**config.mk**
```make
export PLATFORM = ihp-sg13g2
export DESIGN_NAME = safety_island_boot_ctrl
export DESIGN_NICKNAME = d
export VERILOG_FILES = /design/src/rtl/safety_island_boot_pkg.sv /design/src/rtl/safety_island_boot_reg_xfer.sv /design/src/rtl/safety_island_boot_ctrl.sv
export SDC_FILE = /design/constraint.sdc
export NUM_CORES = 1
export LEC_CHECK = 0
export ABC_AREA = 0
export BUFFER_PORTS_ARGS = -buffer_cell sg13g2_buf_2
export CAP_MARGIN = 20
export CORE_MARGIN = 20
export CORE_UTILIZATION = 59
export DETAILED_ROUTE_END_ITERATION = 6
export GPL_TIMING_DRIVEN = 0
export PLACE_DENSITY_LB_ADDON = 0.15
export SYNTH_ARGS = -nofsm -noshare
export SYNTH_HDL_FRONTEND = slang
export SYNTH_SLANG_ARGS = --single-unit
```
**constraint.sdc**
```tcl
create_clock -name clk_i -period 3.1 [get_ports clk_i]
set_input_delay 0.465 -clock clk_i [delete_from_list [all_inputs] [get_ports clk_i]]
set_output_delay 0.465 -clock clk_i [all_outputs]
set_load 0.005 [all_outputs]
```
**src/rtl/safety_island_boot_pkg.sv**
```systemverilog
// safety_island_boot_pkg: shared states and register-map constants for the boot sequencer
package safety_island_boot_pkg;
  typedef enum logic [3:0] {
    S_IDLE, S_DELAY, S_WR_BOOTMODE, S_WR_ENTRY, S_WR_FETCH,
    S_POLL_WAIT, S_POLL_RD, S_DONE, S_ERROR
  } state_e;
  localparam logic [31:0] BOOT_MODE_ADDR = 32'h0000_00C8;
  localparam logic [31:0] ENTRY_ADDR = 32'h0000_0004;
  localparam logic [31:0] FETCH_EN_ADDR = 32'h0000_0008;
  localparam logic [31:0] EOC_ADDR = 32'h0000_00A0;
  localparam int EOC_BIT = 31;
  localparam logic [30:0] TIMEOUT_STATUS = 31'h7FFF_FFFF;
endpackage

```
**src/rtl/safety_island_boot_reg_xfer.sv**
```systemverilog
// safety_island_boot_reg_xfer: single-transaction register-bus master with registered request
module safety_island_boot_reg_xfer #(
  parameter int AddrWidth = 32,
  parameter int DataWidth = 32
) (
  input  logic                 clk_i,
  input  logic                 rst_i,
  input  logic                 issue,
  input  logic [AddrWidth-1:0] addr,
  input  logic                 write,
  input  logic [DataWidth-1:0] wdata,
  output logic                 reg_req_o,
  output logic [AddrWidth-1:0] reg_addr_o,
  output logic                 reg_write_o,
  output logic [DataWidth-1:0] reg_wdata_o,
  output logic [3:0]           reg_wstrb_o,
  input  logic                 reg_ready_i,
  input  logic [DataWidth-1:0] reg_rdata_i,
  input  logic                 reg_error_i,
  output logic                 xfer_done,
  output logic [DataWidth-1:0] rdata,
  output logic                 error
);
  // a new issue on the completing edge wins, giving back-to-back transfers
  always_ff @(posedge clk_i) begin
    if (rst_i) begin
      reg_req_o   <= 1'b0;
      reg_addr_o  <= '0;
      reg_write_o <= 1'b0;
      reg_wdata_o <= '0;
      reg_wstrb_o <= 4'h0;
    end else if (issue) begin
      reg_req_o   <= 1'b1;
      reg_addr_o  <= addr;
      reg_write_o <= write;
      reg_wdata_o <= wdata;
      reg_wstrb_o <= 4'hF;
    end else if (reg_ready_i) begin
      reg_req_o   <= 1'b0;
    end
  end
  assign xfer_done = reg_req_o && reg_ready_i;
  assign rdata = reg_rdata_i;
  assign error = reg_error_i;
endmodule

```
**src/rtl/safety_island_boot_ctrl.sv**
```systemverilog
// safety_island_boot_ctrl: boot sequencer writing bootmode/entry/fetch-enable then polling EOC
// Optional EOC polling timeout enabled by defining SAFETY_BOOT_TIMEOUT_EN.
module safety_island_boot_ctrl
  import safety_island_boot_pkg::*;
#(
  parameter int                   AddrWidth    = 32,
  parameter int                   DataWidth    = 32,
  parameter logic [AddrWidth-1:0] BootModeAddr = AddrWidth'(BOOT_MODE_ADDR),
  parameter logic [AddrWidth-1:0] EntryAddr    = AddrWidth'(ENTRY_ADDR),
  parameter logic [AddrWidth-1:0] FetchEnAddr  = AddrWidth'(FETCH_EN_ADDR),
  parameter logic [AddrWidth-1:0] EocAddr      = AddrWidth'(EOC_ADDR),
  parameter int                   StartDelay   = 1000,
  parameter int                   PollInterval = 64
`ifdef SAFETY_BOOT_TIMEOUT_EN
  , parameter logic [31:0]        TimeoutCycles = 32'd10_000_000
`endif
) (
  input  logic                 clk_i,
  input  logic                 rst_i,
  input  logic                 start_i,
  input  logic [DataWidth-1:0] bootmode_i,
  input  logic [DataWidth-1:0] entry_point_i,
  output logic                 reg_req_o,
  output logic [AddrWidth-1:0] reg_addr_o,
  output logic                 reg_write_o,
  output logic [DataWidth-1:0] reg_wdata_o,
  output logic [3:0]           reg_wstrb_o,
  input  logic                 reg_ready_i,
  input  logic [DataWidth-1:0] reg_rdata_i,
  input  logic                 reg_error_i,
  output logic                 busy_o,
  output logic                 done_o,
  output logic [30:0]          exit_status_o,
  output logic                 error_o
);
  localparam logic [31:0] DelayLast = 32'(StartDelay - 1);
  localparam logic [31:0] PollLast = 32'(PollInterval - 1);
  state_e state, next;
  logic [31:0] cnt;
  logic [DataWidth-1:0] bootmode_q, entry_q, iss_wdata, rdata;
  logic [AddrWidth-1:0] iss_addr;
  logic [30:0] status_q;
  logic issue, iss_write, xdone, xerr, start_cap, eoc_hit, to_err, timeout;
  safety_island_boot_reg_xfer #(.AddrWidth(AddrWidth), .DataWidth(DataWidth)) u_xfer (
    .clk_i(clk_i), .rst_i(rst_i), .issue(issue), .addr(iss_addr), .write(iss_write),
    .wdata(iss_wdata), .reg_req_o(reg_req_o), .reg_addr_o(reg_addr_o),
    .reg_write_o(reg_write_o), .reg_wdata_o(reg_wdata_o), .reg_wstrb_o(reg_wstrb_o),
    .reg_ready_i(reg_ready_i), .reg_rdata_i(reg_rdata_i), .reg_error_i(reg_error_i),
    .xfer_done(xdone), .rdata(rdata), .error(xerr)
  );
  assign start_cap = start_i && (state inside {S_IDLE, S_DONE, S_ERROR});
  assign eoc_hit = state == S_POLL_RD && xdone && !xerr && rdata[EOC_BIT];
  always_comb begin
    next = state;
    issue = 1'b0;
    iss_addr = EocAddr;
    iss_write = 1'b1;
    iss_wdata = DataWidth'(1);
    to_err = 1'b0;
    case (state)
      S_IDLE, S_DONE, S_ERROR: next = start_i ? S_DELAY : state;
      S_DELAY: if (cnt == DelayLast) begin
        next = S_WR_BOOTMODE;
        issue = 1'b1;
        iss_addr = BootModeAddr;
        iss_wdata = bootmode_q;
      end
      S_WR_BOOTMODE: if (xdone) begin
        next = xerr ? S_ERROR : S_WR_ENTRY;
        issue = !xerr;
        iss_addr = EntryAddr;
        iss_wdata = entry_q;
      end
      S_WR_ENTRY: if (xdone) begin
        next = xerr ? S_ERROR : S_WR_FETCH;
        issue = !xerr;
        iss_addr = FetchEnAddr;
      end
      S_WR_FETCH: if (xdone) next = xerr ? S_ERROR : S_POLL_WAIT;
      S_POLL_WAIT: if (timeout) begin
        next = S_ERROR;
        to_err = 1'b1;
      end else if (cnt == PollLast) begin
        next = S_POLL_RD;
        issue = 1'b1;
        iss_write = 1'b0;
        iss_wdata = '0;
      end
      S_POLL_RD: if (xdone) begin
        next = xerr ? S_ERROR : rdata[EOC_BIT] ? S_DONE : timeout ? S_ERROR : S_POLL_WAIT;
        to_err = !xerr && !rdata[EOC_BIT] && timeout;
      end
      default: next = S_IDLE;
    endcase
  end
  always_ff @(posedge clk_i) begin
    if (rst_i) begin
      state <= S_IDLE;
      cnt <= '0;
      bootmode_q <= '0;
      entry_q <= '0;
      status_q <= '0;
    end else begin
      state <= next;
      cnt <= (next != state) ? '0 : cnt + 32'd1;
      if (start_cap) begin
        bootmode_q <= bootmode_i;
        entry_q <= entry_point_i;
        status_q <= '0;
      end else if (to_err) status_q <= TIMEOUT_STATUS;
      else if (eoc_hit) status_q <= rdata[30:0];
    end
  end
`ifdef SAFETY_BOOT_TIMEOUT_EN
  logic [31:0] tcnt;
  logic tact;
  // free-runs from the first POLL_WAIT entry, holding once the limit is reached
  always_ff @(posedge clk_i) begin
    if (rst_i || start_cap) begin
      tcnt <= '0;
      tact <= 1'b0;
    end else if (state == S_POLL_WAIT || tact) begin
      tact <= 1'b1;
      if (!timeout) tcnt <= tcnt + 32'd1;
    end
  end
  assign timeout = tcnt == TimeoutCycles;
`else
  assign timeout = 1'b0;
`endif
  assign busy_o = !(state inside {S_IDLE, S_DONE, S_ERROR});
  assign done_o = state == S_DONE;
  assign error_o = state == S_ERROR;
  assign exit_status_o = status_q;
endmodule

```
# == After elaboration in Yosys (flattened, before gate mapping) ==
# Cells that the tools add are included.
# totals
ff_bits,198
input_bits,101
output_inout_bits,104
elab_cells,66
# op_classes
add_sub_neg,1
eq_ne,11
mux,30
n_reduce_logical,14
# op_table
cell,n
32-bit case mux with 3 select lines,1
32-bit 2-to-1 mux,2
4-bit 2-to-1 mux,11
32-bit by 1-bit adder with 32-bit output (second input constant),1
32-bit by 10-bit equality test with 1-bit output (second input constant),1
32-bit by 6-bit equality test with 1-bit output (second input constant),1
31-bit 2-to-1 mux,1
4-bit case mux with 7 select lines,1
8-bit case mux with 3 select lines,1
4-bit by 3-bit equality test with 1-bit output (second input constant),4
8-bit 2-to-1 mux,2
4-bit by 2-bit equality test with 1-bit output (second input constant),2
1-bit 2-to-1 mux,8
7-bit 2-to-1 mux,1
2-bit OR reduction,3
1-bit logical AND,5
4-bit by 1-bit equality test with 1-bit output (second input constant),1
4-bit equality test (second input constant),1
4-bit zero test,1
4-bit inequality test,1
1-bit case mux with 3 select lines,1
3-bit nonzero test,1
3-bit OR reduction,1
1-bit zero test,2
2 further kinds,2

# == Logic depth before layout (Yosys ltp) ==
# Gate-level depths: netlist (run 1).
# logic_depth
depth_word,6
depth_mapped,10
mapped_depth_nobuf,5

# == By module ==
# A second synthesis (run 1) with hierarchy kept.
# unflattened
hier_cells,1060
area_unflattened_um2,17522.2
# modules_own_cells
mod,instances,cells_per_inst,area_per_inst_um2,seq_area_each_um2
safety_island_boot_ctrl,1,732,11716.1,6417.5
safety_island_boot_reg_xfer,1,328,5806.1,3282.2

# == Worst setup path after synthesis (run 1) ==
# Ideal clock, no wire load.
# synth_path
kind,input-to-reg
from,in reg_error_i
to,reg status_q[0] (netlist: exit_status_o[0])
t_arrival_ps,1281
t_required_ps,2974
path_slack_ps,1693
cell_stages,8
path_buffers,3
cell_sequence,buf_1 or2_1 nor2_1 and4_1 buf_1 buf_1 nand2_1 a21oi_1
# synth_via
elab_chain_cells,3
# synth_rtl
item,line,text
start: declaration,safety_island_boot_ctrl.sv:30,"input logic reg_error_i,"
1-bit zero test,-,
1-bit logical AND (2 in series),safety_island_boot_ctrl.sv:52,assign eoc_hit = state == S_POLL_RD && xdone && !xerr && rdata[EOC_BIT];
end signal: assignment,safety_island_boot_ctrl.sv:111,else if (eoc_hit) status_q <= rdata[30:0];
end: declaration,safety_island_boot_ctrl.sv:42,logic [30:0] status_q;
# Every way passes these cells.
# A chain may end at the register's enable or synchronous reset.

# == Final worst setup path (run 1) ==
# layout_path
from,reg state[3]
to,reg entry_q[19]
# layout_via
elab_chain_cells,3
word_cells_on_any_way,5
cone_classes,eq/ne: 2; reduce/logical: 3
# layout_rtl
item,line,text
start: declaration,safety_island_boot_ctrl.sv:38,"state_e state, next;"
start signal: assignment,safety_island_boot_ctrl.sv:104,state <= next;
4-bit by 3-bit equality test with 1-bit output (tied with other cells),safety_island_boot_ctrl.sv:51,"assign start_cap = start_i && (state inside {S_IDLE, S_DONE, S_ERROR});"
3-bit nonzero test (*),safety_island_boot_ctrl.sv:51,
1-bit logical AND (*),safety_island_boot_ctrl.sv:51,
end signal: assignment,safety_island_boot_ctrl.sv:108,entry_q <= entry_point_i;
end: declaration,safety_island_boot_ctrl.sv:40,"logic [DataWidth-1:0] bootmode_q, entry_q, iss_wdata, rdata;"
# Mark *: on every way between the ends. The rest lies on a longest branch, timed or not.

==> reports/qor.yml, run 1 <==
clk_path_buf_depth: 3
yosysSeqAreaShare_pct: 53.8
hold_viol_final: 0
cp-start-kind: "flip-flop"
die_h_um: 202
clock_skew_ns: 0.00853
drv_slew: 0
synth_xor_xnor_area_share_pct: 2.89
finalCritPeriodShare_pct: 65.9
worstPathArrival_ns: 2.27
grt_setup_unrepaired: "no"
fanout_violations: 1
io_pins: 205
rr_worst_depth: 13
drive_above_1_share_pct: 20.1
viasPerCell: 5.26
path_class: "flip-flop to flip-flop"
core_area_um2: 25800
grt_pass1_wl_mm: 54.6
violations: "max-fanout violations"
gp_congestion: 0.612
num_tap_cells: 0
yosysUniqueCellTypes: 36
ys_ff_latch: 171
drtIter0Drc: 277
netlist_area_um2: 15600
cts_tree: "built"
synth_compound_area_share_pct: 9.04
synth_comb_area_leader: "simple AND/OR/NAND/NOR gates"
hold_class: "input port to flip-flop"
drtAntennaViolNets: 0
fmax_mhz: 489
start_util_pct: 60.5
cts_setup_buffers: 0
die_x_um: 202
fin_nets: 1568
dieArea_um2: 41000
setup_tns_ns: 0
routed_wire_length_per_instance_um: 24.3
leakagePower_nw: 456
grt_start_max_net_pins: 17
ctsHoldBuffers: 0
synth_mux_area_share_pct: 0.349
overflow: 0
grt_pass1_vias: 7927
fin_ws_ns: 1.06
ys.flop_type: "dfrbpq_1"
drv_cap: 0
cp_max_fo: 8
diodes: 0
clkTransAtPathRegs_ns: 0.03
drtPass1Iterations: 5
tightest_slew_ns: 0.441
min_path_cells: 3
period_needed_ns: 2.04
syn_to_final_growth_pct: 32.1
drt_wl_total_mm: 35.9
cts_sinks: 171
antenna_found_initial: 0
syn_inst: 987
synth-simple-area-share_pct: 26.2
cts_root_buf: "buf_8"
status: "finished with violations"
pwr_density_cell_nw_per_um2: 271
cts_max_level: 5
via_count: 7758
syn_area_per_cell_um2: 15.8
cts_resized: 0
crit_required_ns: 3.33
final_util_pct: 79.9
num_rows: 42
hpwl_mm: 28.5
peakVddDrop_uv: 4470
setup_viol_count_final: 0
cp-end-kind: "flip-flop"
io_buffers: 174
clk_latency_ns: 0.37
drc: 0
grt_usage_pct: 11.6
cts_buffers: 49
relSlewSlack_pct: 82.4
yosys_warnings: 1
hold_slack_ns: 0.260
pre_cts_ws_ns: 1.11
report_power, final:
group	internal (mW)	total [mW]	switching (mW)
Combinational	0.0867	0.240	0.153
Clock	1.54	2.26	0.723
Sequential	3.05	3.07	0.0207
Total	4.68	5.58	0.897
cell type report:
class	count	area [µm²]
clock inverter	11	59.9
multi-input combinational	661	5990
tie	198	1440
buffer	111	969
timing repair buffer	233	2010
inverter	42	229
fill	1064	5190
sequential	171	8380
clock buffer	49	1500
kinds of logic after synthesis:
kind of cell    after synthesis
simple gates                476
flops                       171
buf+inv                     153
compound gates              151
xor+xnor                     31
mux                           3
other cells                   2
layer usage:
metal	vias up	wire, µm	global-route usage, %
Metal2	3450	18500	28.8
Metal5	-	27	0
Metal1	4106	-	-
Metal4	2	1360	0.150
Metal3	200	16000	18.5
synthesized netlist by cell type (5+ instances only):
| cell type | number | area [µm²] |
|---|---|---|
| dfrbpq_1 | 171 | 8380 |
| nand4_1 | 14 | 152 |
| nor4_2 | 7 | 152 |
| nor3_1 | 52 | 472 |
| nor2_1 | 42 | 305 |
| nor2b_1 | 6 | 54.4 |
| and2_1 | 8 | 72.6 |
| o21ai_1 | 37 | 336 |
| buf_2 | 21 | 191 |
| buf_4 | 6 | 87.1 |
| buf_1 | 79 | 573 |
| or2_1 | 6 | 54.4 |
| a21oi_1 | 105 | 953 |
| xor2_1 | 13 | 189 |
| inv_1 | 42 | 229 |
| buf_8 | 5 | 118 |
| nand2_2 | 31 | 337 |
| xnor2_1 | 18 | 261 |
| nand3_1 | 43 | 390 |
| nand2_1 | 237 | 1720 |
| nor4_1 | 8 | 87.1 |
| nand2b_1 | 6 | 54.4 |
worst paths after layout:
kind / startpoint / end / slack [ns]
worst max-delay path: state[3]$_SDFF_PP0_ / entry_q[19]$_SDFFE_PP0P_ / 1.06
worst min-delay path: reg_rdata_i[23] / exit_status_o[23]$_SDFFE_PP0P_ / 0.26
worst max register to register: state[3]$_SDFF_PP0_ / entry_q[19]$_SDFFE_PP0P_ / 1.06
worst min register to register: exit_status_o[23]$_SDFFE_PP0P_ / exit_status_o[23]$_SDFFE_PP0P_ / 0.29
worst max-delay path, stage by stage (launching register included):
cell	delay, ns
dfrbpq_1	0.17
buf_4	0.07
buf_1	0.14
nor2b_1	0.08
buf_2	0.13
a21o_1	0.17
and2_1	0.11
buf_1	0.09
buf_4	0.11
buf_1	0.24
buf_2	0.17
buf_1	0.18
nand2_1	0.12
a21oi_1	0.11
registers in the layout, indices dropped and copies added (netlist names):
register and count:
u_xfer.reg_write_o 1, state 4, cnt 32, exit_status_o 31, u_xfer.reg_wstrb_o 1, entry_q 32
u_xfer.reg_addr_o 5, bootmode_q 32, u_xfer.reg_req_o 1, u_xfer.reg_wdata_o 32
metrics by stage:
step                      std cells  cell area [µm²]  total power, mW
after global placement         1357            18600             3.30
after floorplan                1183            17000             3.22
after detailed placement       1416            19000             3.33
after global routing           1476            20600             5.71
final                          1476            20600             5.58
after CTS                      1476            20600             5.58
cell usage in the layout (no fill, tap or decap), drive strengths merged:
cell type  count
a21o           4
a21oi        106
a221oi         3
a22oi          1
and2           8
and3           3
and4           4
buf          393
dfrbpq       171
inv           53
mux2           3
nand2        268
nand2b         6
nand3         43
nand3b         2
nand4         14
nor2          42
nor2b          6
nor3          53
nor4          15
o21ai         37
or2            6
or3            3
or4            3
tiehi        171
tielo         27
xnor2         18
xor2          13
No activity file was read; power rests on OpenSTA's default activity.
==> run 2, diff against run 1 <==
--- a/config.mk
+++ b/config.mk
@@ -9,7 +9,7 @@
 export BUFFER_PORTS_ARGS = -buffer_cell sg13g2_buf_2
 export CAP_MARGIN = 20
 export CORE_MARGIN = 20
-export CORE_UTILIZATION = 59
+export CORE_UTILIZATION = 55
 export DETAILED_ROUTE_END_ITERATION = 6
 export GPL_TIMING_DRIVEN = 0
 export PLACE_DENSITY_LB_ADDON = 0.15
==> constraint.sdc (replaced) <==
create_clock -name clk_i -period 2.1 [get_ports clk_i]
set_input_delay 0.315 -clock clk_i [delete_from_list [all_inputs] [get_ports clk_i]]
set_output_delay 0.315 -clock clk_i [all_outputs]
set_load 0.005 [all_outputs]
==> run 2 against run 1 <==
  * The run still ends with max-fanout violations unresolved
  * Register-to-register slack worse by 0.91 ns
  * Clock skew increased by 0.0068 ns
  * Die area rose by 5.8%
  * Flip-flop and latch count did not move
  * Critical endpoint is now u_xfer.reg_wdata_o[16]$_SDFFE_PP0P_
  * Largest power group unchanged
  * Highest routed layer is now Metal4
==> reports/qor.yml, run 2 (synthesis results as in run 1) <==
gp_congestion: 0.527  # -14%
die_h_um: 208  # +2.9%
dieArea_um2: 43400  # +5.8%
cts_tree: "built"
diodes: 0  # unchanged
grt_pass1_wl_mm: 55.9  # +2.4%
cts_buffers: 49  # unchanged
fin_nets: 1568  # unchanged
period_needed_ns: 1.95  # -0.0897 ns
cp-end-kind: "flip-flop"
drtIter0Drc: 352  # +27%
clk_latency_ns: 0.38  # about the same
drtAntennaViolNets: 0  # unchanged
start_util_pct: 57.0  # -3.4 points
hpwl_mm: 29.1  # +2.4%
final_common_cell: "nand2_1"
clk_path_buf_depth: 3  # unchanged
clkTransAtPathRegs_ns: 0.03  # about the same
cts_root_buf: "buf_8"
antenna_found_initial: 0  # unchanged
fillerInstances: 1215  # +14%
tightest_slew_ns: 0.454  # +0.0134 ns
viasPerCell: 5.29  # +0.58%
crit_family: "simple AND/OR/NAND/NOR gates"
multiInputGateArea_um2: 5990  # unchanged
setup_viol_count_final: 0  # unchanged
drive_above_1_share_pct: 20.1  # +0.068 points
cp-start-kind: "flip-flop"
drv_cap: 0  # unchanged
cts_sinks: 171  # unchanged
grt_setup_unrepaired: "no"
most-common-layout-cells: "nand2_1 (237), buf_2 (196), dfrbpq_1 (171), tiehi (171), buf_1 (137)"
peakVddDrop_uv: 7980  # +78%
routed_wire_length_per_instance_um: 25.0  # +3.0%
core_area_um2: 27300  # +6.0%
path_class: "flip-flop to flip-flop"
cp_slowest_cell: "nor4_2"
die_x_um: 208  # +2.9%
crit_buf_inv: 4  # -4
relSlewSlack_pct: 81.9  # -0.54 points
cp_slowest_stage_delay_ns: 0.40  # +0.16 ns
via_count: 7803  # +0.58%
violations: "max-fanout violations"
syn_to_final_growth_pct: 32.1  # about the same
grt_usage_pct: 11.4  # -0.15 points
worstPathArrival_ns: 2.20  # -0.07 ns
setup_tns_ns: 0  # unchanged
final_util_pct: 75.3  # -4.5 points
fmax_mhz: 512  # +4.6%
status: "finished with violations"
fanout_violations: 1  # unchanged
drt_wl_total_mm: 37.0  # +3.0%
hold_viol_final: 0  # unchanged
cp_max_fo: 8  # unchanged
drtPass1Iterations: 4  # -1
pwr_density_cell_nw_per_um2: 401  # +48%
hold_class: "input port to flip-flop"
register_area_um2: 8380  # unchanged
num_rows: 43  # +2.4%
io_buffers: 174  # unchanged
cts_max_level: 5  # unchanged
leakagePower_nw: 545  # +19%
clock_skew_ns: 0.0153  # +0.00680 ns
drc: 0  # unchanged
overflow: 0  # unchanged
drv_slew: 0  # unchanged
grt_pass1_vias: 8146  # +2.8%
num_tap_cells: 0  # unchanged
cts_setup_buffers: 0  # unchanged
crit_required_ns: 2.34  # -0.99 ns
finalCritPeriodShare_pct: 93.1  # +27 points
io_pins: 205  # unchanged
crit_chain: "buf_4, buf_1, nor4_1, nand2_2, nor4_2, buf_8, buf_1, nand2_2, nand3_1"
grt_start_max_net_pins: 17  # unchanged
-- run 2: cell count changes in the layout (fill, tap and decap cells not counted) --
| cell | previous run | this run |
|---|---|---|
| buf_1 | 138 | 137 |
| buf_2 | 195 | 196 |
-- run 2: worst paths after layout --
check,from,end,slack [ns],cells after the start
setup / recovery,cnt[22]$_SDFF_PP0_,u_xfer.reg_wdata_o[16]$_SDFFE_PP0P_,0.15,9
hold / removal,reg_rdata_i[24],exit_status_o[24]$_SDFFE_PP0P_,0.10,3
setup reg to reg,cnt[22]$_SDFF_PP0_,u_xfer.reg_wdata_o[16]$_SDFFE_PP0P_,0.15,9
hold reg to reg,exit_status_o[15]$_SDFFE_PP0P_,exit_status_o[15]$_SDFFE_PP0P_,0.30,2
-- run 2: worst min-delay path: cells and delay by family --
| family | cells | cell delay (ns) |
|---|---|---|
| buffers and inverters | 1 | 0.06 |
| AOI/OAI and AO/OA | 1 | 0.05 |
| and+or+nand+nor | 1 | 0.03 |
-- run 2: per-stage QoR --
stage	hold slack (ns)	area (µm²)	instances	worst slack [ns]	power [mW]
2_1_floorplan	0.277	17000	1183	0.802	4.75
3_3_place_gp	0.285	18600	1357	0.549	4.88
3_5_place_dp	0.287	19000	1416	0.0872	4.91
4_1_cts	0.0614	20600	1476	0.0271	8.25
5_1_grt	0.0705	20600	1476	0.0132	8.46
6_report	0.103	20600	1476	0.146	8.25
-- run 2: report_power, final --
part           switching (mW)  internal (mW)
clock network            1.08           2.27
logic                   0.226          0.128
registers              0.0296           4.51
-- run 2: per-layer routing --
metal / track usage, % / vias to the layer above / routed length [µm]
Metal1: - / 4119 / -
Metal2: 28.1 / 3507 / 19300
Metal3: 18.1 / 177 / 16500
Metal4: 0.661 / 0 / 1180
Metal5: 0 / - / 0
-- run 2: repair_timing --
action | 4_1_cts | 5_1_grt
resized for setup | 0 | 1
setup endpoints to repair | 0 | 30
hold buffers | 0 | 0
-- run 2: cell type report --
cell class / count / area share, %
sequential: 171 / 40.7
multi-input combinational: 661 / 29.1
timing repair buffer: 233 / 9.76
clock buffer: 49 / 7.31
tie: 198 / 6.99
buffer: 111 / 4.71
inverter: 42 / 1.11
clock inverter: 11 / 0.291
